This run uses the IHP SG13G2 PDK with a modified .lib file. The gates' delay, capacitance and power values were changed, so the results differ from those of the original IHP SG13G2. The other PDK files (.lef, .gds, wire RC) are unchanged.

File: src/rtl/sine_phase_ctrl.sv
// Front-end sequencer for the CORDIC sine core: folds a full-circle phase into the
// first quadrant, drives the core, applies the quadrant sign and holds the result.
module sine_phase_ctrl #(
    parameter logic [15:0] HALF_PI     = 16'h6488,
    parameter int unsigned TIMEOUT_CYC = 64
) (
    input  logic        Clk_i,
    input  logic        Rst_i,
    input  logic [15:0] Phase_i,
    input  logic        Valid_i,
    output logic        Ready_o,
    output logic [15:0] CoreAngle_o,
    output logic        CoreStart_o,
    input  logic [15:0] CoreSine_i,
    input  logic        CoreDone_i,
    output logic [15:0] Sine_o,
    output logic        Valid_o,
    input  logic        Ready_i,
    output logic        Err_o
);

    localparam int unsigned CW = (TIMEOUT_CYC > 2) ? $clog2(TIMEOUT_CYC) : 1;

    typedef enum logic [2:0] {
        S_IDLE,
        S_CALC,
        S_START,
        S_WAIT,
        S_OUT
    } state_t;

    state_t         state;
    state_t         state_nxt;
    logic [15:0]    phase_q;
    logic           neg;
    logic [CW-1:0]  cnt;
    logic           timeout;
    logic [14:0]    red;
    logic [15:0]    sine_signed;

    always_comb begin
        timeout = (cnt == CW'(TIMEOUT_CYC - 1));
        // Odd quadrants run backwards, so mirror the in-quadrant offset about pi/2.
        red = phase_q[14] ? 15'(15'h4000 - {1'b0, phase_q[13:0]})
                          : {1'b0, phase_q[13:0]};
        if (!neg)
            sine_signed = CoreSine_i;
        else if (CoreSine_i == 16'h8000)
            sine_signed = 16'h7FFF;
        else
            sine_signed = 16'(~CoreSine_i + 16'd1);
    end

    always_ff @(posedge Clk_i or posedge Rst_i) begin
        if (Rst_i)
            state <= S_IDLE;
        else
            state <= state_nxt;
    end

    always_comb begin
        state_nxt   = state;
        Ready_o     = 1'b0;
        CoreStart_o = 1'b0;
        Valid_o     = 1'b0;
        case (state)
            S_IDLE: begin
                Ready_o = 1'b1;
                if (Valid_i)
                    state_nxt = S_CALC;
            end
            S_CALC:  state_nxt = S_START;
            S_START: begin
                CoreStart_o = 1'b1;
                state_nxt   = S_WAIT;
            end
            S_WAIT: begin
                if (CoreDone_i || timeout)
                    state_nxt = S_OUT;
            end
            S_OUT: begin
                Valid_o = 1'b1;
                if (Ready_i)
                    state_nxt = S_IDLE;
            end
            default: state_nxt = S_IDLE;
        endcase
    end

    always_ff @(posedge Clk_i or posedge Rst_i) begin
        if (Rst_i) begin
            phase_q     <= '0;
            neg         <= 1'b0;
            cnt         <= '0;
            CoreAngle_o <= '0;
            Sine_o      <= '0;
            Err_o       <= 1'b0;
        end else begin
            case (state)
                S_IDLE: begin
                    if (Valid_i)
                        phase_q <= Phase_i;
                end
                S_CALC: begin
                    CoreAngle_o <= 16'((31'(red) * 31'(HALF_PI)) >> 14);
                    neg         <= phase_q[15];
                end
                S_START: cnt <= '0;
                S_WAIT: begin
                    // Done takes priority over a timeout landing on the same edge.
                    if (CoreDone_i) begin
                        Sine_o <= sine_signed;
                        Err_o  <= 1'b0;
                    end else if (timeout) begin
                        Sine_o <= '0;
                        Err_o  <= 1'b1;
                    end else begin
                        cnt <= cnt + CW'(1);
                    end
                end
                S_OUT: begin
                    if (Ready_i)
                        Err_o <= 1'b0;
                end
                default: ;
            endcase
        end
    end

endmodule
File: config.mk
export PLATFORM = ihp-sg13g2
export DESIGN_NAME = sine_phase_ctrl
export DESIGN_NICKNAME = d
export VERILOG_FILES = /design/src/rtl/sine_phase_ctrl.sv
export SDC_FILE = /design/constraint.sdc
export NUM_CORES = 1
export LEC_CHECK = 0
export BUFFER_PORTS_ARGS = -buffer_cell sg13g2_buf_4
export CELL_PAD_IN_SITES_DETAIL_PLACEMENT = 0
export CELL_PAD_IN_SITES_GLOBAL_PLACEMENT = 2
export CORE_ASPECT_RATIO = 1.4
export CORE_MARGIN = 20
export CORE_UTILIZATION = 34
export CTS_CLUSTER_DIAMETER = 60
export DETAILED_ROUTE_END_ITERATION = 7
export LIB_FILES = /design/modified/sg13g2_stdcell_typ_1p20V_25C.lib
export PLACE_DENSITY = 0.78
export SLEW_MARGIN = 20
export SYNTH_ARGS = -nofsm -noshare
export SYNTH_HDL_FRONTEND = slang
export SYNTH_SLANG_ARGS = --single-unit
File: constraint.sdc
create_clock -name Clk_i -period 3.4 [get_ports Clk_i]
set_clock_uncertainty 0.05 [all_clocks]
set_input_delay 0.85 -clock Clk_i [delete_from_list [all_inputs] [get_ports Clk_i]]
set_output_delay 0.85 -clock Clk_i [all_outputs]
set_load 0.05 [all_outputs]
File: ihp-sg13g2_excerpts/config.mk
# Excerpt of ihp-sg13g2/config.mk
# A value set with ?= is a default, which the design's own settings replace.
export DONT_USE_CELLS += \
sg13g2_lgcp_1 \
sg13g2_sighold \
sg13g2_slgcp_1 \
sg13g2_dfrbp_2
export MIN_ROUTING_LAYER    ?= Metal2
export MAX_ROUTING_LAYER    ?= Metal5
File: ihp-sg13g2_excerpts/tech.lef
# Excerpt of ihp-sg13g2/lef/sg13g2_tech.lef
LAYER Metal1
  TYPE ROUTING ;
  DIRECTION HORIZONTAL ;
  PITCH 0.42 ;
  WIDTH 0.16 ;
END Metal1
LAYER Metal2
  TYPE ROUTING ;
  DIRECTION VERTICAL ;
  PITCH 0.48 ;
  WIDTH 0.20 ;
END Metal2
LAYER Metal3
  TYPE ROUTING ;
  DIRECTION HORIZONTAL ;
  PITCH 0.42 ;
  WIDTH 0.20 ;
END Metal3
LAYER Metal4
  TYPE ROUTING ;
  DIRECTION VERTICAL ;
  PITCH 0.48 ;
  WIDTH 0.20 ;
END Metal4
LAYER Metal5
  TYPE ROUTING ;
  DIRECTION HORIZONTAL ;
  PITCH 0.42 ;
  WIDTH 0.20 ;
END Metal5
# Excerpt of ihp-sg13g2/lef/sg13g2_stdcell.lef
SITE CoreSite
  CLASS CORE ;
  SIZE 0.48 BY 3.78 ;
END CoreSite
File: ihp-sg13g2_excerpts/setRC.tcl
# Excerpt of ihp-sg13g2/setRC.tcl
# Resistance in kohm and capacitance in pF, per um of wire. Final timing uses extracted values instead.
set_layer_rc -layer Metal2 -resistance 2.53519E-03 -capacitance 1.69121E-04
set_layer_rc -layer Metal3 -resistance 1.54329E-03 -capacitance 1.82832E-04
set_layer_rc -layer Metal4 -resistance 6.31424E-04 -capacitance 1.66454E-04
set_layer_rc -layer Metal5 -resistance 6.84051E-04 -capacitance 8.57431E-05
set_wire_rc -signal -resistance 2.07259E-03 -capacitance 1.73072E-04
set_wire_rc -clock -resistance 2.48603E-03 -capacitance 1.44812E-04
File: ihp-sg13g2_excerpts/modified/cells.lib
/* modified .lib: these are not the original PDK's values */
/* An excerpt, not the whole library; the values are the modified ones that the flow read. Cells:
   for some kinds of gate, the type with the most total area after synthesis (run 1). Some cells of
   the worst setup path after layout (run 1) are included. Some of that path's arcs have their delay
   table, with only the index points near the path's slews and loads. Of an arc's conditions, only
   those that set its delay on the path are kept. The other tables are samples, cut to their first
   index points. Other cells, attributes and tables are omitted. */
/* /design/modified/sg13g2_stdcell_typ_1p20V_25C.lib (modified) */
library (sg13g2_stdcell_typ_1p20V_25C) {
  delay_model : table_lookup;
  capacitive_load_unit (1,pf);
  leakage_power_unit : "1pW";
  time_unit : "1ns";
  voltage_unit : "1V";
  nom_voltage : 1.2;
  power_lut_template (POWER_7x7ds1) {
    variable_1 : input_transition_time;
    variable_2 : total_output_net_capacitance;
  }
  lu_table_template (TIMING_DELAY_7x7ds1) {
    variable_1 : input_net_transition;
    variable_2 : total_output_net_capacitance;
  }
  power_lut_template (passive_POWER_7x1ds1) {
    variable_1 : input_transition_time;
  }
  cell (sg13g2_a21o_1) {
    area : 12.7008;
    pin (X) {
      direction : "output";
      function : "((A1*A2)+B1)";
      timing () {
        related_pin : "A1";
        timing_sense : positive_unate;
        timing_type : combinational;
        when : "!B1";
        cell_rise (TIMING_DELAY_7x7ds1) {
          index_1 ("0.0186, 0.0966");
          index_2 ("0.001, 0.0234");
          values ( \
            "0.134076, 0.251424", \
            "0.193627, 0.311182" \
          );
        }
      }
    }
    pin (A1) {
      direction : "input";
      capacitance : 0.002473;
      rise_capacitance : 0.00246608;
      fall_capacitance : 0.00247992;
    }
    pin (A2) {
      direction : "input";
      capacitance : 0.00255468;
      rise_capacitance : 0.00259476;
      fall_capacitance : 0.00251458;
    }
    pin (B1) {
      direction : "input";
      capacitance : 0.00239478;
      rise_capacitance : 0.00245332;
      fall_capacitance : 0.00233625;
    }
  }
  cell (sg13g2_a21oi_1) {
    area : 9.072;
    cell_leakage_power : 137.372;
    pin (Y) {
      direction : "output";
      function : "!((A1*A2)+B1)";
    }
    pin (A1) {
      direction : "input";
      capacitance : 0.00274267;
      rise_capacitance : 0.00271719;
      fall_capacitance : 0.00276815;
    }
    pin (A2) {
      direction : "input";
      capacitance : 0.00277504;
      rise_capacitance : 0.0028172;
      fall_capacitance : 0.00273288;
    }
    pin (B1) {
      direction : "input";
      capacitance : 0.00261924;
      rise_capacitance : 0.00268341;
      fall_capacitance : 0.00255509;
    }
  }
  cell (sg13g2_and2_1) {
    area : 9.072;
    cell_leakage_power : 348.153;
    pin (X) {
      direction : "output";
      function : "(A*B)";
      timing () {
        related_pin : "A";
        timing_sense : positive_unate;
        timing_type : combinational;
        cell_rise (TIMING_DELAY_7x7ds1) {
          index_1 ("0.0186, 0.0966");
          index_2 ("0.001, 0.0234, 0.039");
          values ( \
            "0.0662975, 0.135082, 0.178785", \
            "0.0984872, 0.168245, 0.211872" \
          );
        }
      }
    }
    pin (A) {
      direction : "input";
      capacitance : 0.00282224;
      rise_capacitance : 0.00282425;
      fall_capacitance : 0.00282022;
    }
    pin (B) {
      direction : "input";
      capacitance : 0.00281509;
      rise_capacitance : 0.00287434;
      fall_capacitance : 0.00275584;
    }
  }
  cell (sg13g2_buf_1) {
    area : 7.2576;
    cell_leakage_power : 201.88;
    pin (X) {
      direction : "output";
      function : "A";
    }
    pin (A) {
      direction : "input";
      capacitance : 0.0027387;
      rise_capacitance : 0.0027742;
      fall_capacitance : 0.0027032;
    }
  }
  cell (sg13g2_buf_2) {
    area : 9.072;
    pin (X) {
      direction : "output";
      function : "A";
      timing () {
        related_pin : "A";
        timing_sense : positive_unate;
        timing_type : combinational;
        cell_rise (TIMING_DELAY_7x7ds1) {
          index_1 ("0.0186, 0.0966, 0.174, 0.3294");
          index_2 ("0.001, 0.0468");
          values ( \
            "0.0650392, 0.146394", \
            "0.10847, 0.191079", \
            "0.13657, 0.220898", \
            "0.177239, 0.266472" \
          );
        }
      }
    }
    pin (A) {
      direction : "input";
      capacitance : 0.0031693;
      rise_capacitance : 0.00322223;
      fall_capacitance : 0.00311638;
    }
  }
  cell (sg13g2_dfrbpq_1) {
    area : 48.9888;
    cell_leakage_power : 602.409;
    pin (Q) {
      direction : "output";
      function : "IQ";
    }
    pin (CLK) {
      direction : "input";
      capacitance : 0.00274198;
      rise_capacitance : 0.00293966;
      fall_capacitance : 0.00251136;
      internal_power () {
        rise_power (passive_POWER_7x1ds1) {
          index_1 ("0.0186, 0.0966, 0.174");
          values ( \
            "0.0151341, 0.0146049, 0.0146411" \
          );
        }
      }
    }
    pin (D) {
      direction : "input";
      capacitance : 0.00140542;
      rise_capacitance : 0.00139543;
      fall_capacitance : 0.00141542;
    }
    pin (RESET_B) {
      direction : "input";
      capacitance : 0.00503579;
      rise_capacitance : 0.00504562;
      fall_capacitance : 0.0050276;
    }
    ff (IQ,IQN) {
      clear : "RESET_B'";
      clocked_on : "CLK";
      next_state : "D";
    }
  }
  cell (sg13g2_dfrbpq_2) {
    area : 50.8032;
    pin (Q) {
      direction : "output";
      function : "IQ";
      timing () {
        related_pin : "CLK";
        timing_sense : non_unate;
        timing_type : rising_edge;
        cell_fall (TIMING_DELAY_7x7ds1) {
          index_1 ("0.0186, 0.0966");
          index_2 ("0.001, 0.0468, 0.078");
          values ( \
            "0.160124, 0.220002, 0.253659", \
            "0.196198, 0.256007, 0.2897" \
          );
        }
      }
    }
    pin (CLK) {
      direction : "input";
      capacitance : 0.00275127;
      rise_capacitance : 0.00294928;
      fall_capacitance : 0.00252025;
    }
    pin (D) {
      direction : "input";
      capacitance : 0.00140905;
      rise_capacitance : 0.0013992;
      fall_capacitance : 0.00141891;
    }
    pin (RESET_B) {
      direction : "input";
      capacitance : 0.00507941;
      rise_capacitance : 0.00508967;
      fall_capacitance : 0.00507087;
    }
    ff (IQ,IQN) {
      clear : "RESET_B'";
      clocked_on : "CLK";
      next_state : "D";
    }
  }
  cell (sg13g2_inv_1) {
    area : 5.4432;
    cell_leakage_power : 162.548;
    pin (Y) {
      direction : "output";
      function : "!(A)";
      timing () {
        related_pin : "A";
        timing_sense : negative_unate;
        timing_type : combinational;
        cell_rise (TIMING_DELAY_7x7ds1) {
          index_1 ("0.0186, 0.0966");
          index_2 ("0.001, 0.0234");
          values ( \
            "0.0205647, 0.0848969", \
            "0.0398334, 0.127379" \
          );
        }
      }
    }
    pin (A) {
      direction : "input";
      capacitance : 0.00344094;
      rise_capacitance : 0.00350304;
      fall_capacitance : 0.00337885;
    }
  }
  cell (sg13g2_mux2_1) {
    area : 18.144;
    cell_leakage_power : 325.167;
    pin (X) {
      direction : "output";
      function : "(!S*A0)+(S*A1)";
      timing () {
        related_pin : "A0";
        timing_sense : positive_unate;
        timing_type : combinational;
        cell_rise (TIMING_DELAY_7x7ds1) {
          index_1 ("0.0186, 0.0966, 0.174");
          index_2 ("0.001, 0.0234, 0.039");
          values ( \
            "0.0762072, 0.144328, 0.187146", \
            "0.110464, 0.178905, 0.221816", \
            "0.133775, 0.203078, 0.246127" \
          );
        }
      }
    }
    pin (A0) {
      direction : "input";
      capacitance : 0.00325324;
      rise_capacitance : 0.00330292;
      fall_capacitance : 0.00320355;
    }
    pin (A1) {
      direction : "input";
      capacitance : 0.00337499;
      rise_capacitance : 0.00342447;
      fall_capacitance : 0.00332551;
    }
    pin (S) {
      direction : "input";
      capacitance : 0.00590886;
      rise_capacitance : 0.00596301;
      fall_capacitance : 0.00585472;
    }
  }
  cell (sg13g2_nand2_1) {
    area : 7.2576;
    cell_leakage_power : 154.367;
    pin (Y) {
      direction : "output";
      function : "!(A*B)";
      timing () {
        related_pin : "B";
        timing_sense : negative_unate;
        timing_type : combinational;
        cell_fall (TIMING_DELAY_7x7ds1) {
          index_1 ("0.0186, 0.0966, 0.174");
          index_2 ("0.001, 0.0234");
          values ( \
            "0.0539938, 0.19739", \
            "0.0919294, 0.254192", \
            "0.113916, 0.302393" \
          );
        }
      }
    }
    pin (A) {
      direction : "input";
      capacitance : 0.00253962;
      rise_capacitance : 0.00257632;
      fall_capacitance : 0.00250291;
    }
    pin (B) {
      direction : "input";
      capacitance : 0.00262075;
      rise_capacitance : 0.00272451;
      fall_capacitance : 0.00251698;
    }
  }
  cell (sg13g2_nor2_1) {
    area : 7.2576;
    cell_leakage_power : 189.066;
    pin (Y) {
      direction : "output";
      function : "!(A+B)";
      timing () {
        related_pin : "A";
        timing_sense : negative_unate;
        timing_type : combinational;
        cell_rise (TIMING_DELAY_7x7ds1) {
          index_1 ("0.0186, 0.0966, 0.174");
          index_2 ("0.001, 0.0234");
          values ( \
            "0.0444648, 0.183292", \
            "0.0695472, 0.216282", \
            "0.0831761, 0.245068" \
          );
        }
      }
    }
    pin (A) {
      direction : "input";
      capacitance : 0.00291905;
      rise_capacitance : 0.00289169;
      fall_capacitance : 0.00294641;
    }
    pin (B) {
      direction : "input";
      capacitance : 0.0028023;
      rise_capacitance : 0.00287306;
      fall_capacitance : 0.00273153;
    }
  }
  cell (sg13g2_o21ai_1) {
    area : 9.072;
    cell_leakage_power : 293.805;
    pin (Y) {
      direction : "output";
      function : "!((A1+A2)*B1)";
      timing () {
        related_pin : "A2";
        timing_sense : negative_unate;
        timing_type : combinational;
        cell_fall (TIMING_DELAY_7x7ds1) {
          index_1 ("0.0966, 0.174");
          index_2 ("0.001, 0.0234");
          values ( \
            "0.0663195, 0.178865", \
            "0.0797876, 0.209511" \
          );
        }
      }
      internal_power () {
        related_pin : "B1";
        rise_power (POWER_7x7ds1) {
          index_1 ("0.0186, 0.0966, 0.174");
          index_2 ("0.001, 0.0234, 0.039");
          values ( \
            "0.00234755, 0.00305944, 0.00304888", \
            "0.00213496, 0.00273227, 0.00278629", \
            "0.00234049, 0.00253175, 0.00272076" \
          );
        }
      }
    }
    pin (A1) {
      direction : "input";
      capacitance : 0.00286582;
      rise_capacitance : 0.00294455;
      fall_capacitance : 0.00278708;
    }
    pin (A2) {
      direction : "input";
      capacitance : 0.00283951;
      rise_capacitance : 0.00299841;
      fall_capacitance : 0.00268061;
    }
    pin (B1) {
      direction : "input";
      capacitance : 0.00272819;
      rise_capacitance : 0.00280468;
      fall_capacitance : 0.00265169;
    }
  }
  cell (sg13g2_or3_1) {
    area : 12.7008;
    cell_leakage_power : 230.434;
    pin (X) {
      direction : "output";
      function : "(A+B+C)";
    }
    pin (A) {
      direction : "input";
      capacitance : 0.00267206;
      rise_capacitance : 0.00268295;
      fall_capacitance : 0.00266117;
    }
    pin (B) {
      direction : "input";
      capacitance : 0.00260346;
      rise_capacitance : 0.00264131;
      fall_capacitance : 0.00256561;
    }
    pin (C) {
      direction : "input";
      capacitance : 0.00247517;
      rise_capacitance : 0.00257437;
      fall_capacitance : 0.00237598;
    }
  }
  cell (sg13g2_or4_1) {
    area : 14.5152;
    pin (X) {
      direction : "output";
      function : "(A+B+C+D)";
      timing () {
        related_pin : "B";
        timing_sense : positive_unate;
        timing_type : combinational;
        cell_fall (TIMING_DELAY_7x7ds1) {
          index_1 ("0.0186, 0.0966");
          index_2 ("0.001, 0.0234, 0.039");
          values ( \
            "0.184951, 0.273623, 0.315685", \
            "0.212008, 0.30084, 0.343086" \
          );
        }
      }
    }
    pin (A) {
      direction : "input";
      capacitance : 0.00266549;
      rise_capacitance : 0.00267905;
      fall_capacitance : 0.00265192;
    }
    pin (B) {
      direction : "input";
      capacitance : 0.00257206;
      rise_capacitance : 0.00260822;
      fall_capacitance : 0.00253592;
    }
    pin (C) {
      direction : "input";
      capacitance : 0.00253832;
      rise_capacitance : 0.00259083;
      fall_capacitance : 0.00248582;
    }
    pin (D) {
      direction : "input";
      capacitance : 0.00245376;
      rise_capacitance : 0.00256117;
      fall_capacitance : 0.00234635;
    }
  }
  cell (sg13g2_tielo) {
    area : 7.2576;
    cell_leakage_power : 93.1353;
    pin (L_LO) {
      direction : "output";
      function : "0";
    }
  }
  cell (sg13g2_xnor2_1) {
    area : 14.5152;
    cell_leakage_power : 477.179;
    pin (Y) {
      direction : "output";
      function : "!(A^B)";
      timing () {
        related_pin : "A";
        timing_sense : positive_unate;
        timing_type : combinational;
        when : "B";
        cell_rise (TIMING_DELAY_7x7ds1) {
          index_1 ("0.0186, 0.0966, 0.174, 0.3294");
          index_2 ("0.001, 0.0234, 0.039");
          values ( \
            "0.12616, 0.243762, 0.3186", \
            "0.179764, 0.29907, 0.374277", \
            "0.216432, 0.33766, 0.413157", \
            "0.269428, 0.394487, 0.470022" \
          );
        }
      }
      timing () {
        related_pin : "A";
        timing_sense : non_unate;
        timing_type : combinational;
        cell_rise (TIMING_DELAY_7x7ds1) {
          index_1 ("0.0966, 0.174, 0.3294");
          index_2 ("0.001, 0.0234");
          values ( \
            "0.141752, 0.378149", \
            "0.171352, 0.426215", \
            "0.210852, 0.511236" \
          );
        }
      }
      internal_power () {
        related_pin : "B";
        rise_power (POWER_7x7ds1) {
          index_1 ("0.0186, 0.0966, 0.174");
          index_2 ("0.001, 0.0234, 0.039");
          values ( \
            "0.00906831, 0.00903062, 0.00882489", \
            "0.00868392, 0.00886364, 0.00881996", \
            "0.00869028, 0.00887953, 0.00881684" \
          );
        }
      }
    }
    pin (A) {
      direction : "input";
      capacitance : 0.00460987;
      rise_capacitance : 0.00463708;
      fall_capacitance : 0.00458265;
    }
    pin (B) {
      direction : "input";
      capacitance : 0.00417241;
      rise_capacitance : 0.00418988;
      fall_capacitance : 0.00415495;
    }
  }
}
# results with the modified .lib
Cells and area after synthesis (run 1), for the excerpt's cell types
- cells by type (cell type ; count ; area (µm²)):
    dfrbpq_1 ; 58 ; 2841.4
    o21ai_1 ; 103 ; 934.4
    xnor2_1 ; 64 ; 929.0
    a21oi_1 ; 89 ; 807.4
    nand2_1 ; 95 ; 689.5
    a21o_1 ; 51 ; 647.7
    buf_1 ; 82 ; 595.1
    mux2_1 ; 32 ; 580.6
    nor2_1 ; 61 ; 442.7
    and2_1 ; 25 ; 226.8
    or3_1 ; 12 ; 152.4
    inv_1 ; 24 ; 130.6
    or4_1 ; 6 ; 87.1
    buf_2 ; 4 ; 36.3
    tielo ; 1 ; 7.3
    other types (17) ; 292 ; 3187.3
    total ; 999 ; 12295.6

Worst setup path after layout (run 1), arc by arc
With extracted wires. A load is pins plus wire; the timer also models wire resistance, so a delay can differ from the table's value at that load.
- kind: register to register
- clock arrival at the launching flip-flop: 0.3830 ns
- arcs (cell type ; arc ; edges ; input wire delay (ns) ; slew at the input (ns) ; fanout ; output load (pF) ; cell delay (ns) ; output arrival (ns)):
    dfrbpq_2 ; CLK -> Q ; rise -> fall ; 0.0000 ; 0.0385 ; 6 ; 0.0285 ; 0.2050 ; 0.5880
    or4_1 ; B -> X ; fall -> fall ; 0.0004 ; 0.0540 ; 2 ; 0.0129 ; 0.2444 ; 0.8328
    buf_2 ; A -> X ; fall -> fall ; 0.0002 ; 0.0747 ; 4 ; 0.0242 ; 0.1375 ; 0.9705
    o21ai_1 ; A2 -> Y ; fall -> rise ; 0.0004 ; 0.0578 ; 2 ; 0.0097 ; 0.1441 ; 1.1150
    buf_2 ; A -> X ; rise -> rise ; 0.0001 ; 0.1377 ; 2 ; 0.0091 ; 0.1381 ; 1.2531
    xnor2_1 ; B -> Y ; rise -> rise ; 0.0001 ; 0.0402 ; 2 ; 0.0139 ; 0.2302 ; 1.4834
    xnor2_1 ; A -> Y ; rise -> rise ; 0.0002 ; 0.2450 ; 2 ; 0.0122 ; 0.3272 ; 1.8108
    buf_1 ; A -> X ; rise -> rise ; 0.0002 ; 0.2537 ; 1 ; 0.0037 ; 0.1472 ; 1.9582
    buf_1 ; A -> X ; rise -> rise ; 0.0000 ; 0.0395 ; 1 ; 0.0046 ; 0.0801 ; 2.0383
    buf_1 ; A -> X ; rise -> rise ; 0.0000 ; 0.0334 ; 4 ; 0.0166 ; 0.1178 ; 2.1562
    a21o_1 ; A1 -> X ; rise -> rise ; 0.0002 ; 0.0872 ; 2 ; 0.0096 ; 0.2317 ; 2.3881
    buf_2 ; A -> X ; rise -> rise ; 0.0001 ; 0.0880 ; 5 ; 0.0210 ; 0.1396 ; 2.5278
    nand2_1 ; B -> Y ; rise -> fall ; 0.0001 ; 0.0630 ; 1 ; 0.0038 ; 0.0948 ; 2.6227
    a21o_1 ; A1 -> X ; fall -> fall ; 0.0000 ; 0.0579 ; 1 ; 0.0049 ; 0.1960 ; 2.8187
    a221oi_1 ; B1 -> Y ; fall -> rise ; 0.0000 ; 0.0586 ; 1 ; 0.0062 ; 0.2588 ; 3.0776
    xor2_1 ; A -> X ; rise -> rise ; 0.0001 ; 0.2386 ; 2 ; 0.0078 ; 0.3270 ; 3.4047
    nand3_1 ; A -> Y ; rise -> fall ; 0.0001 ; 0.1859 ; 1 ; 0.0038 ; 0.1678 ; 3.5725
    o21ai_1 ; A1 -> Y ; fall -> rise ; 0.0000 ; 0.1272 ; 1 ; 0.0053 ; 0.1425 ; 3.7151
    xnor2_1 ; A -> Y ; rise -> rise ; 0.0000 ; 0.1058 ; 1 ; 0.0035 ; 0.1974 ; 3.9125
    o21ai_1 ; A2 -> Y ; rise -> fall ; 0.0000 ; 0.1613 ; 1 ; 0.0027 ; 0.0872 ; 3.9998
- arrival time: 3.9998 ns
- required time: 3.6121 ns
- path slack: -0.3877 ns

# results with the modified .lib
==> results of run 1 <==
-- cell usage in the layout, fill, tap and decap left out, types with 33 or more instances in the layout --
cell type,count
buf_1,350
o21ai_1,103
nand2_1,89
buf_2,84
buf_4,78
a21oi_1,77
xnor2_1,64
nor2_1,59
dfrbpq_1,51
a21o_1,49
nand3_1,38
nor2b_1,36
a221oi_1,34
nor3_1,33
-- routing by layer --
| metal | vias up | track usage [%] |
|---|---|---|
| Metal2 | 3935 | 23.1 |
| Metal1 | 4460 | - |
| Metal4 | 4 | 0.232 |
| Metal5 | - | 0 |
| Metal3 | 279 | 12.4 |
-- critical path: cells and delay by family, from the launching register on --
family,cells,cell delay [ps]
flip-flops,1,210
XOR/XNOR,4,1090
AO/OA/AOI/OAI,6,1060
buffers and inverters,6,770
AND/OR/NAND/NOR,3,500
-- cells by family after synthesis --
| logic type | Yosys count | synth area share, % |
|---|---|---|
| AO/OA/AOI/OAI | 293 | 24.9 |
| buffers and inverters | 113 | 6.55 |
| multiplexers | 32 | 4.72 |
| AND/OR/NAND/NOR | 411 | 30.0 |
| other | 1 | 0.0590 |
| XOR/XNOR | 91 | 10.7 |
| flip-flops | 58 | 23.1 |
-- sequential cells by signal, summed over array words and instances (netlist names) --
register	count
Sine_o	16
phase_q	16
CoreAngle_o	15
cnt	6
state	3
Err_o	1
neg	1
-- metrics by stage --
stage                     setup slack, ps  TNS (ps)  instance area [um2]
after floorplan                      -348     -2410                12300
after global placement               -411     -4360                15600
after detailed placement             -468     -4690                15600
after CTS                            -264     -2420                16900
after global routing                 -663     -6810                17200
final                                -388     -3270                17200
-- synth_stat cells --
cell type and instances:
o21ai_1 103, nand2_1 95, a21oi_1 89, buf_1 82
xnor2_1 64, nor2_1 61, dfrbpq_1 58, a21o_1 51
nor2b_1 39, nand3_1 38, nor3_1 37, a221oi_1 34
mux2_1 32, nand2b_1 31, xor2_1 27, and2_1 25
inv_1 24, a22oi_1 16, or2_1 16, nand4_1 15
or3_1 12, nor4_1 11, and3_1 8, and4_1 7
nand3b_1 7, or4_1 6, buf_2 4, buf_4 3
nand2_2 1, nor3_2 1, nor4_2 1, tielo 1
-- final cells by class --
class | instances | area, um2
flip-flops and latches | 58 | 2850
inverters | 24 | 136
clock buffers | 23 | 793
repair buffers | 513 | 4560
fillers | 2242 | 18000
multi-input cells | 827 | 8810
tie cells | 1 | 7.26
-- how the worst max path moves through the flow --
stage | slack, ps | startpoint | to | depth (start not counted)
CTS | -260 | phase_q[1] | CoreAngle_o[13] | 18
finish | -390 | phase_q[0] | CoreAngle_o[10] | 19
floorplan | -350 | phase_q[2] | CoreAngle_o[9] | 16
global placement | -410 | phase_q[0] | CoreAngle_o[13] | 17
global route | -660 | phase_q[0] | CoreAngle_o[13] | 18
detailed placement | -470 | phase_q[0] | CoreAngle_o[13] | 16
-- what timing repair did --
item | CTS | global route
setup endpoints to repair | 12 | 15
setup buffers | 52 | 28
pin swaps | 59 | 72
gates resized for setup | 36 | 39
cloned | 0 | 0
==> impl_metrics.py, run 1 <==
metrics = {
    "cts": {
        "clock-root-buffer": "buf_8",
        "clk_latency_ps": 390,
        "cts_tree": "built",
        "clockBufferDepth": 2,
        "cts_hold_buf": 0,
        "cts_buffers": 17,
        "clk_pin_slew_ps": 40,
        "cts.sinks": 58,
        "h-tree-depth": 4,
    },
    "final_layout": {
        "n_antenna_cell": 0,
        "finalCoreUtilization_pct": 48.8,
        "area_growth_pct": 39.6,
        "nets": 1479,
        "instances_no_fill": 1446,
        "drive_gt1_share_pct": 16.0,
    },
    "drt": {
        "wirelength_metal2_um": 18600,
        "vias_per_cell": 6.00,
        "drc": 0,
        "drt_iter0_markers": 554,
        "wl_metal4_um": 2150,
        "vias": 8678,
        "wl_metal3_um": 13500,
        "routed.top_layer": "Metal5",
        "wirelength_um": 34200,
        "firstDrtPassIters": 6,
        "final_antenna_net_count": 0,
        "post_drt_wl_per_cell_um": 23.7,
    },
    "worst_setup_path": {
        "path_class": "flip-flop to flip-flop",
        "cp_slowest_cell": "xnor2_1",
        "crit_arrival_ps": 4000,
        "required_ps": 3610,
        "reg2reg_depth": 19,
        "r2r-end": "CoreAngle_o[10]",
        "crit_chain": "or4_1 > buf_2 > o21ai_1 > buf_2 > xnor2_1 > xnor2_1 > buf_1 > buf_1 > buf_1 > a21o_1 > buf_2 > nand2_1 > a21o_1 > a221oi_1 > xor2_1 > nand3_1 > o21ai_1 > xnor2_1 > o21ai_1",
        "cp_max_fo": 6,
        "end_kind": "flip-flop",
        "critical_path.max_stage_delay_ps": 330,
        "r2r_slack_ps": -390,
        "r2r_start": "phase_q[0]",
        "critPathLaunchType": "flip-flop",
    },
    "place": {
        "hpwlAfterDp_um": 28000,
        "gp_congestion": 0.490,
        "dp_cells": 1355,
        "port_buffers": 71,
    },
    "sta": {
        "slew_viol_final": 0,
        "tightestPinTransition_ps": 646,
        "rsz0062_at_grt": "yes",
        "drv_fanout": 1,
        "layout_min_cycle_time_ps": 3790,
        "timing.slew.headroom_pct": 74.3,
        "fin_hold_ws_ps": 251,
        "setup_violations": 12,
        "min_period_over_period_pct": 111,
        "fmax_mhz": 264,
        "hold_viol": 0,
        "setup_ws_ps": -388,
    },
    "logic_synthesis": {
        "ys_seq_area_share_pct": 23.1,
        "ys_top_cells_by_area": "dfrbpq_1 23%, o21ai_1 7.6%, xnor2_1 7.6%",
        "synth_nets": 1036,
        "synth_area_per_cell_um2": 12.3,
        "ys_ff_latch": 58,
        "yosys_warnings": 1,
        "synth_top_area_share_pct": 23.1,
        "synth_cells": 999,
        "synth_cell_type_count": 32,
        "syn_area_um2": 12300,
        "yosys.area.top_type": "dfrbpq_1",
    },
    "global_routing": {
        "antenna_found_initial": 0,
        "grt_pass1_wl_um": 53100,
        "grt_usage_pct": 8.64,
        "overflow": 0,
        "grt_max_degree": 17,
        "grt_pass1_vias": 8460,
    },
    "worst_hold_path": {
        "min_path_type": "flip-flop to flip-flop",
        "min_from": "CoreAngle_o[9]",
        "holdPathEnd": "CoreAngle_o[9]",
        "hold_depth": 2,
    },
    "floorplan": {
        "tapCellCount": 0,
        "start_util_pct": 35.0,
        "die_area_um2": 53200,
        "pin_count": 73,
        "core_area_um2": 35100,
        "fp.dieW_um": 201,
        "fp.dieH_um": 265,
        "rows": 58,
    },
    "run_status": {
        "status": "finished with violations",
        "violations": "fanout limit, setup timing",
    },
    "run": {
        "cap_violations": 0,
    },
}
Power of run 1 is not shown: default switching activity piles up to over one toggle a cycle in this logic, so the estimate is an artifact.
==> inputs of run 2 (changes only) <==
- BUFFER_PORTS_ARGS: -buffer_cell sg13g2_buf_4 -> -buffer_cell sg13g2_buf_2
- GPL_TIMING_DRIVEN: default -> 0
# results with the modified .lib
==> run 2 against run 1 <==
  * The run still ends with fanout limit, setup timing unresolved
  * Wire length increased by 14%
  * Maximum frequency decreased by 7.8%
  * Sequential cell count unchanged
  * Cell count decreased by 11%
  * Sequential share of layout area grew 1.1 points
  * First-iteration DRC count grew 15%
  * Non-clock buffer count shrank 161
  * Critical path depth rose by 1
  * Design area is 6.4% lower
  * Die area stayed put
  * Clock-buffer cell count is the same
  * Highest routed layer unchanged
==> impl_metrics.py, run 2 (same netlist as run 1, synthesis figures left out) <==
metrics = {
    "run_status": {
        "status": "finished with violations",
        "violations": "fanout limit, setup timing",
    },
    "drt": {
        "routed.top_layer": "Metal5",
        "final_antenna_net_count": 0,
        "wirelength_um": 39100,
        "vias": 8534,
        "vias_per_cell": 6.64,
        "wl_metal4_um": 3540,
        "firstDrtPassIters": 5,
        "wirelength_metal2_um": 20200,
        "drt_iter0_markers": 635,
        "drc": 0,
        "post_drt_wl_per_cell_um": 30.5,
        "wl_metal3_um": 15300,
    },
    "worst_setup_path": {
        "r2r_start": "phase_q[14]",
        "cp_max_fo": 8,
        "path_class": "flip-flop to flip-flop",
        "reg2reg_depth": 20,
        "end_kind": "flip-flop",
        "crit_arrival_ps": 4310,
        "required_ps": 3610,
        "worstSetupStartpoint": "phase_q[14]",
        "critPathLaunchType": "flip-flop",
    },
    "global_routing": {
        "grt_max_degree": 17,
        "grt_pass1_vias": 8142,
        "antenna_found_initial": 0,
        "grt_pass1_wl_um": 57800,
        "overflow": 0,
        "grt_usage_pct": 9.80,
    },
    "sta": {
        "min_period_over_period_pct": 121,
        "setup_violations": 13,
        "hold_viol": 0,
        "rsz0062_at_grt": "yes",
        "layout_min_cycle_time_ps": 4110,
        "timing.slew.headroom_pct": 81.0,
        "tightestPinTransition_ps": 477,
        "drv_fanout": 1,
        "setup_ws_ps": -707,
        "slew_viol_final": 0,
        "fmax_mhz": 243,
    },
    "run": {
        "cap_violations": 0,
    },
    "cts": {
        "clk_pin_slew_ps": 40,
        "h-tree-depth": 4,
        "clk_latency_ps": 390,
        "cts_buffers": 17,
        "clockBufferDepth": 2,
        "cts_tree": "built",
        "cts.sinks": 58,
        "cts_hold_buf": 0,
        "clock-root-buffer": "buf_8",
    },
    "floorplan": {
        "fp.dieH_um": 265,
        "pin_count": 73,
        "tapCellCount": 0,
        "die_area_um2": 53200,
        "rows": 58,
        "fp.dieW_um": 201,
        "core_area_um2": 35100,
        "start_util_pct": 35.0,
    },
    "place": {
        "hpwlAfterDp_um": 30500,
        "dp_cells": 1141,
        "port_buffers": 71,
        "gp_congestion": 0.480,
    },
    "final_layout": {
        "final_cell_mix": "182 x buf_1, 130 x buf_2, 103 x o21ai_1, 83 x nand2_1, 74 x a21oi_1",
        "final_common_cell": "buf_1",
        "instances_no_fill": 1285,
        "top_regs": "Sine_o x16, phase_q x16, CoreAngle_o x15",
        "n_antenna_cell": 0,
        "fillerInstances": 2333,
        "nets": 1318,
        "drive_gt1_share_pct": 18.9,
        "area_growth_pct": 30.6,
    },
    "worst_hold_path": {
        "hold_depth": 2,
        "min_from": "CoreAngle_o[5]",
        "min_path_type": "flip-flop to flip-flop",
    },
}
run 2: cell count changes in the layout (fill, tap and decap cells not counted), moves of 5 or more:
cell      delta
buf_1      -168
buf_2       +46
buf_4       -57
buf_8       +15
dfrbpq_1     +5
dfrbpq_2     -5
nand2_1      -6
nand2_2      +6
run 2: timing repair:
action                                  in CTS  in global routing
setup buffers                              112                 33
pin swaps                                  100                 50
resized for setup                          149                 42
endpoints found under the setup margin      22                 22
run 2: worst paths after layout:
kind                                  end  slack (ps)
max in group asynchronous           Err_o        1450
setup / recovery           CoreAngle_o[9]        -710
hold reg to reg            CoreAngle_o[5]         250
min in group asynchronous      phase_q[6]         910
setup reg to reg           CoreAngle_o[9]        -710
hold / removal             CoreAngle_o[5]         250
run 2: cell type report:
type	instances	area, um2	share of cell area (%)
plain buffers	84	782	4.87
inverters	24	131	0.813
clock buffers	23	793	4.94
flip-flops and latches	58	2840	17.7
multi-input cells	827	8870	55.2
repair buffers	268	2630	16.4
tie cells	1	7.26	0.0452
run 2: routing by layer:
metal,GRT usage [%],vias up
Metal5,0,-
Metal4,1.76,10
Metal3,13.6,395
Metal2,25.3,3984
Metal1,-,4145
run 2: metrics by stage:
stage	worst slack [ps]	util [%]	hold slack [ps]	setup TNS (ps)	cell area, um2
2_1_floorplan	-348	-	234	-2410	12300
3_3_place_gp	-1700	36.8	236	-21560	12900
3_5_place_dp	-2000	38.3	242	-28680	13500
4_1_cts	-627	44.8	243	-5470	15700
5_1_grt	-999	45.7	273	-10260	16100
6_report	-707	45.7	247	-6110	16100
run 2: critical path, stage by stage (launching register included):
cell and delay, ps:
dfrbpq_2 200, buf_8 110, inv_1 100, buf_2 210, buf_1 210, buf_1 310, a21o_1 260, a21o_1 280
a221oi_1 230, nor4_2 220, buf_2 150, buf_2 140, xnor2_1 200, nand2_1 130, o21ai_1 120, a221oi_1 170
buf_2 140, a21oi_2 190, nand3_1 190, xor2_1 240, o21ai_1 120
Power of run 2 is left out for the same reason.
==> inputs of run 3 (changes only) <==
- REMOVE_ABC_BUFFERS: default -> 1
# results with the modified .lib
==> run 3 against run 2 <==
  * The flow still finishes with violations (fanout limit, setup timing)
  * Register-to-register slack better by 30 ps
  * Die area stayed put
  * Global-route usage down 1.2 points
==> impl_metrics.py, run 3 (same netlist as run 1, synthesis figures left out) <==
metrics = {
    "run_status": {
        "status": "finished with violations",
        "violations": "fanout limit, setup timing",
    },
    "worst_setup_path": {
        "cpMostUsedCell": "buf_2",
        "critPathLaunchType": "flip-flop",
        "crit_arrival_ps": 4270,
        "path_class": "flip-flop to flip-flop",
        "cp_slowest_cell": "a221oi_1",
        "required_ps": 3590,
        "worst-path-buf-inv": 9,
        "crit_family": "compound AO/OA/AOI/OAI gates",
        "crit_chain": "buf_8 > buf_2 > nor4_2 > buf_2 > buf_8 > nand3_1 > buf_2 > buf_1 > a21o_1 > a21o_1 > a221oi_1 > nor4_2 > buf_2 > buf_1 > nand2b_1 > o21ai_1 > a221oi_1 > buf_2 > a21oi_2 > nand3_1 > nand3_1 > nand4_1",
        "critical_path.max_stage_delay_ps": 350,
        "cp_max_fo": 7,
        "end_kind": "flip-flop",
    },
    "cts": {
        "clk_pin_slew_ps": 30,
        "h-tree-depth": 4,
        "clk_latency_ps": 390,
        "clockBufferDepth": 2,
        "cts_hold_buf": 0,
        "cts_buffers": 17,
        "cts.sinks": 58,
        "clock-root-buffer": "buf_8",
        "cts_tree": "built",
    },
    "sta": {
        "timing.slew.headroom_pct": 79.4,
        "drv_fanout": 1,
        "rsz0062_at_grt": "yes",
        "setup_violations": 13,
        "tightestPinTransition_ps": 515,
        "hold_viol": 0,
        "fmax_mhz": 245,
        "setup_ws_ps": -678,
        "layout_min_cycle_time_ps": 4080,
        "min_period_over_period_pct": 120,
        "slew_viol_final": 0,
    },
    "final_layout": {
        "n_antenna_cell": 0,
        "final_cell_area_um2": 15700,
        "fillerInstances": 2278,
        "nets": 1304,
        "top_regs": "Sine_o x16, phase_q x16, CoreAngle_o x15",
        "drive_gt1_share_pct": 18.0,
        "finalCoreUtilization_pct": 44.7,
        "final_common_cell": "buf_1",
        "area_growth_pct": 27.7,
        "final_cell_mix": "187 x buf_1, 130 x buf_2, 103 x o21ai_1, 86 x nand2_1, 75 x a21oi_1",
    },
    "global_routing": {
        "grt_max_degree": 17,
        "overflow": 0,
        "grt_usage_pct": 8.61,
        "grt_pass1_wl_um": 52300,
        "antenna_found_initial": 0,
        "grt_pass1_vias": 7802,
    },
    "place": {
        "gp_congestion": 0.482,
        "hpwlAfterDp_um": 26600,
        "placedInstanceArea_um2": 13100,
        "port_buffers": 71,
    },
    "drt": {
        "wirelength_metal2_um": 18000,
        "vias": 8235,
        "wl_metal3_um": 13400,
        "wirelength_um": 34600,
        "firstDrtPassIters": 5,
        "wl_metal4_um": 3250,
        "final_antenna_net_count": 0,
        "drc": 0,
        "vias_per_cell": 6.48,
        "drt_iter0_markers": 498,
        "post_drt_wl_per_cell_um": 27.3,
    },
    "floorplan": {
        "fp.dieW_um": 201,
        "rows": 58,
        "fp.dieH_um": 265,
        "pin_count": 73,
        "start_util_pct": 35.0,
        "tapCellCount": 0,
        "core_area_um2": 35100,
        "die_area_um2": 53200,
    },
    "worst_hold_path": {
        "min_path_type": "flip-flop to flip-flop",
    },
    "run": {
        "cap_violations": 0,
    },
}
## run 3: cell count changes in the layout (fill, tap and decap cells not counted), sizes merged
cell  change
buf      -14
## run 3: metal layers
metal / share of wire [%] / global-route usage [%]
Metal2: 52 / 22.8
Metal3: 39 / 11.9
Metal4: 9.4 / 0.996
Metal5: 0.075 / 0
## run 3: area by class of cell
type | count | area, um2 | share of cell area, %
clock buffers | 23 | 793 | 5.05
repair buffers | 338 | 3050 | 19.4
tie cells | 1 | 7.26 | 0.0462
multi-input cells | 827 | 8860 | 56.4
inverters | 24 | 136 | 0.867
flip-flops and latches | 58 | 2850 | 18.2
## run 3: path summary, 6_finish.rpt
| path | start | to | slack (ps) | cells past startpoint |
|---|---|---|---|---|
| worst max register to register | phase_q[1] | CoreAngle_o[13] | -680 | 22 |
| worst min register to register | CoreAngle_o[7] | CoreAngle_o[7] | 250 | 2 |
| min in group asynchronous | Rst_i | Sine_o[7] | 1010 | 3 |
| max in group asynchronous | Rst_i | CoreAngle_o[13] | 1590 | 5 |
| worst max-delay path | phase_q[1] | CoreAngle_o[13] | -680 | 22 |
| worst min-delay path | CoreAngle_o[7] | CoreAngle_o[7] | 250 | 2 |
## run 3: metrics by stage
stage / hold slack, ps / setup TNS (ps) / instances / setup slack (ps)
2_1_floorplan: 234 / -12440 / 910 / -1250
3_3_place_gp: 238 / -54040 / 981 / -3480
3_5_place_dp: 244 / -36540 / 1091 / -2870
4_1_cts: 254 / -5750 / 1228 / -596
5_1_grt: 264 / -9940 / 1271 / -966
6_report: 246 / -6170 / 1271 / -678
## run 3: worst register-to-register path: stages (launching register included)
cell and delay, ps:
dfrbpq_2 190, buf_8 90, buf_2 90, nor4_2 140, buf_2 160, buf_8 110
nand3_1 170, buf_2 170, buf_1 110, a21o_1 240, a21o_1 310, a221oi_1 350
nor4_2 130, buf_2 120, buf_1 150, nand2b_1 210, o21ai_1 70, a221oi_1 170
buf_2 150, a21oi_2 180, nand3_1 260, nand3_1 120, nand4_1 180
## run 3: timing repair
action | 4_1_cts | 5_1_grt
pin swaps | 81 | 65
endpoints found under the setup margin | 15 | 28
resized for setup | 92 | 62
setup buffers | 121 | 59
Power of run 3 is left out for the same reason.
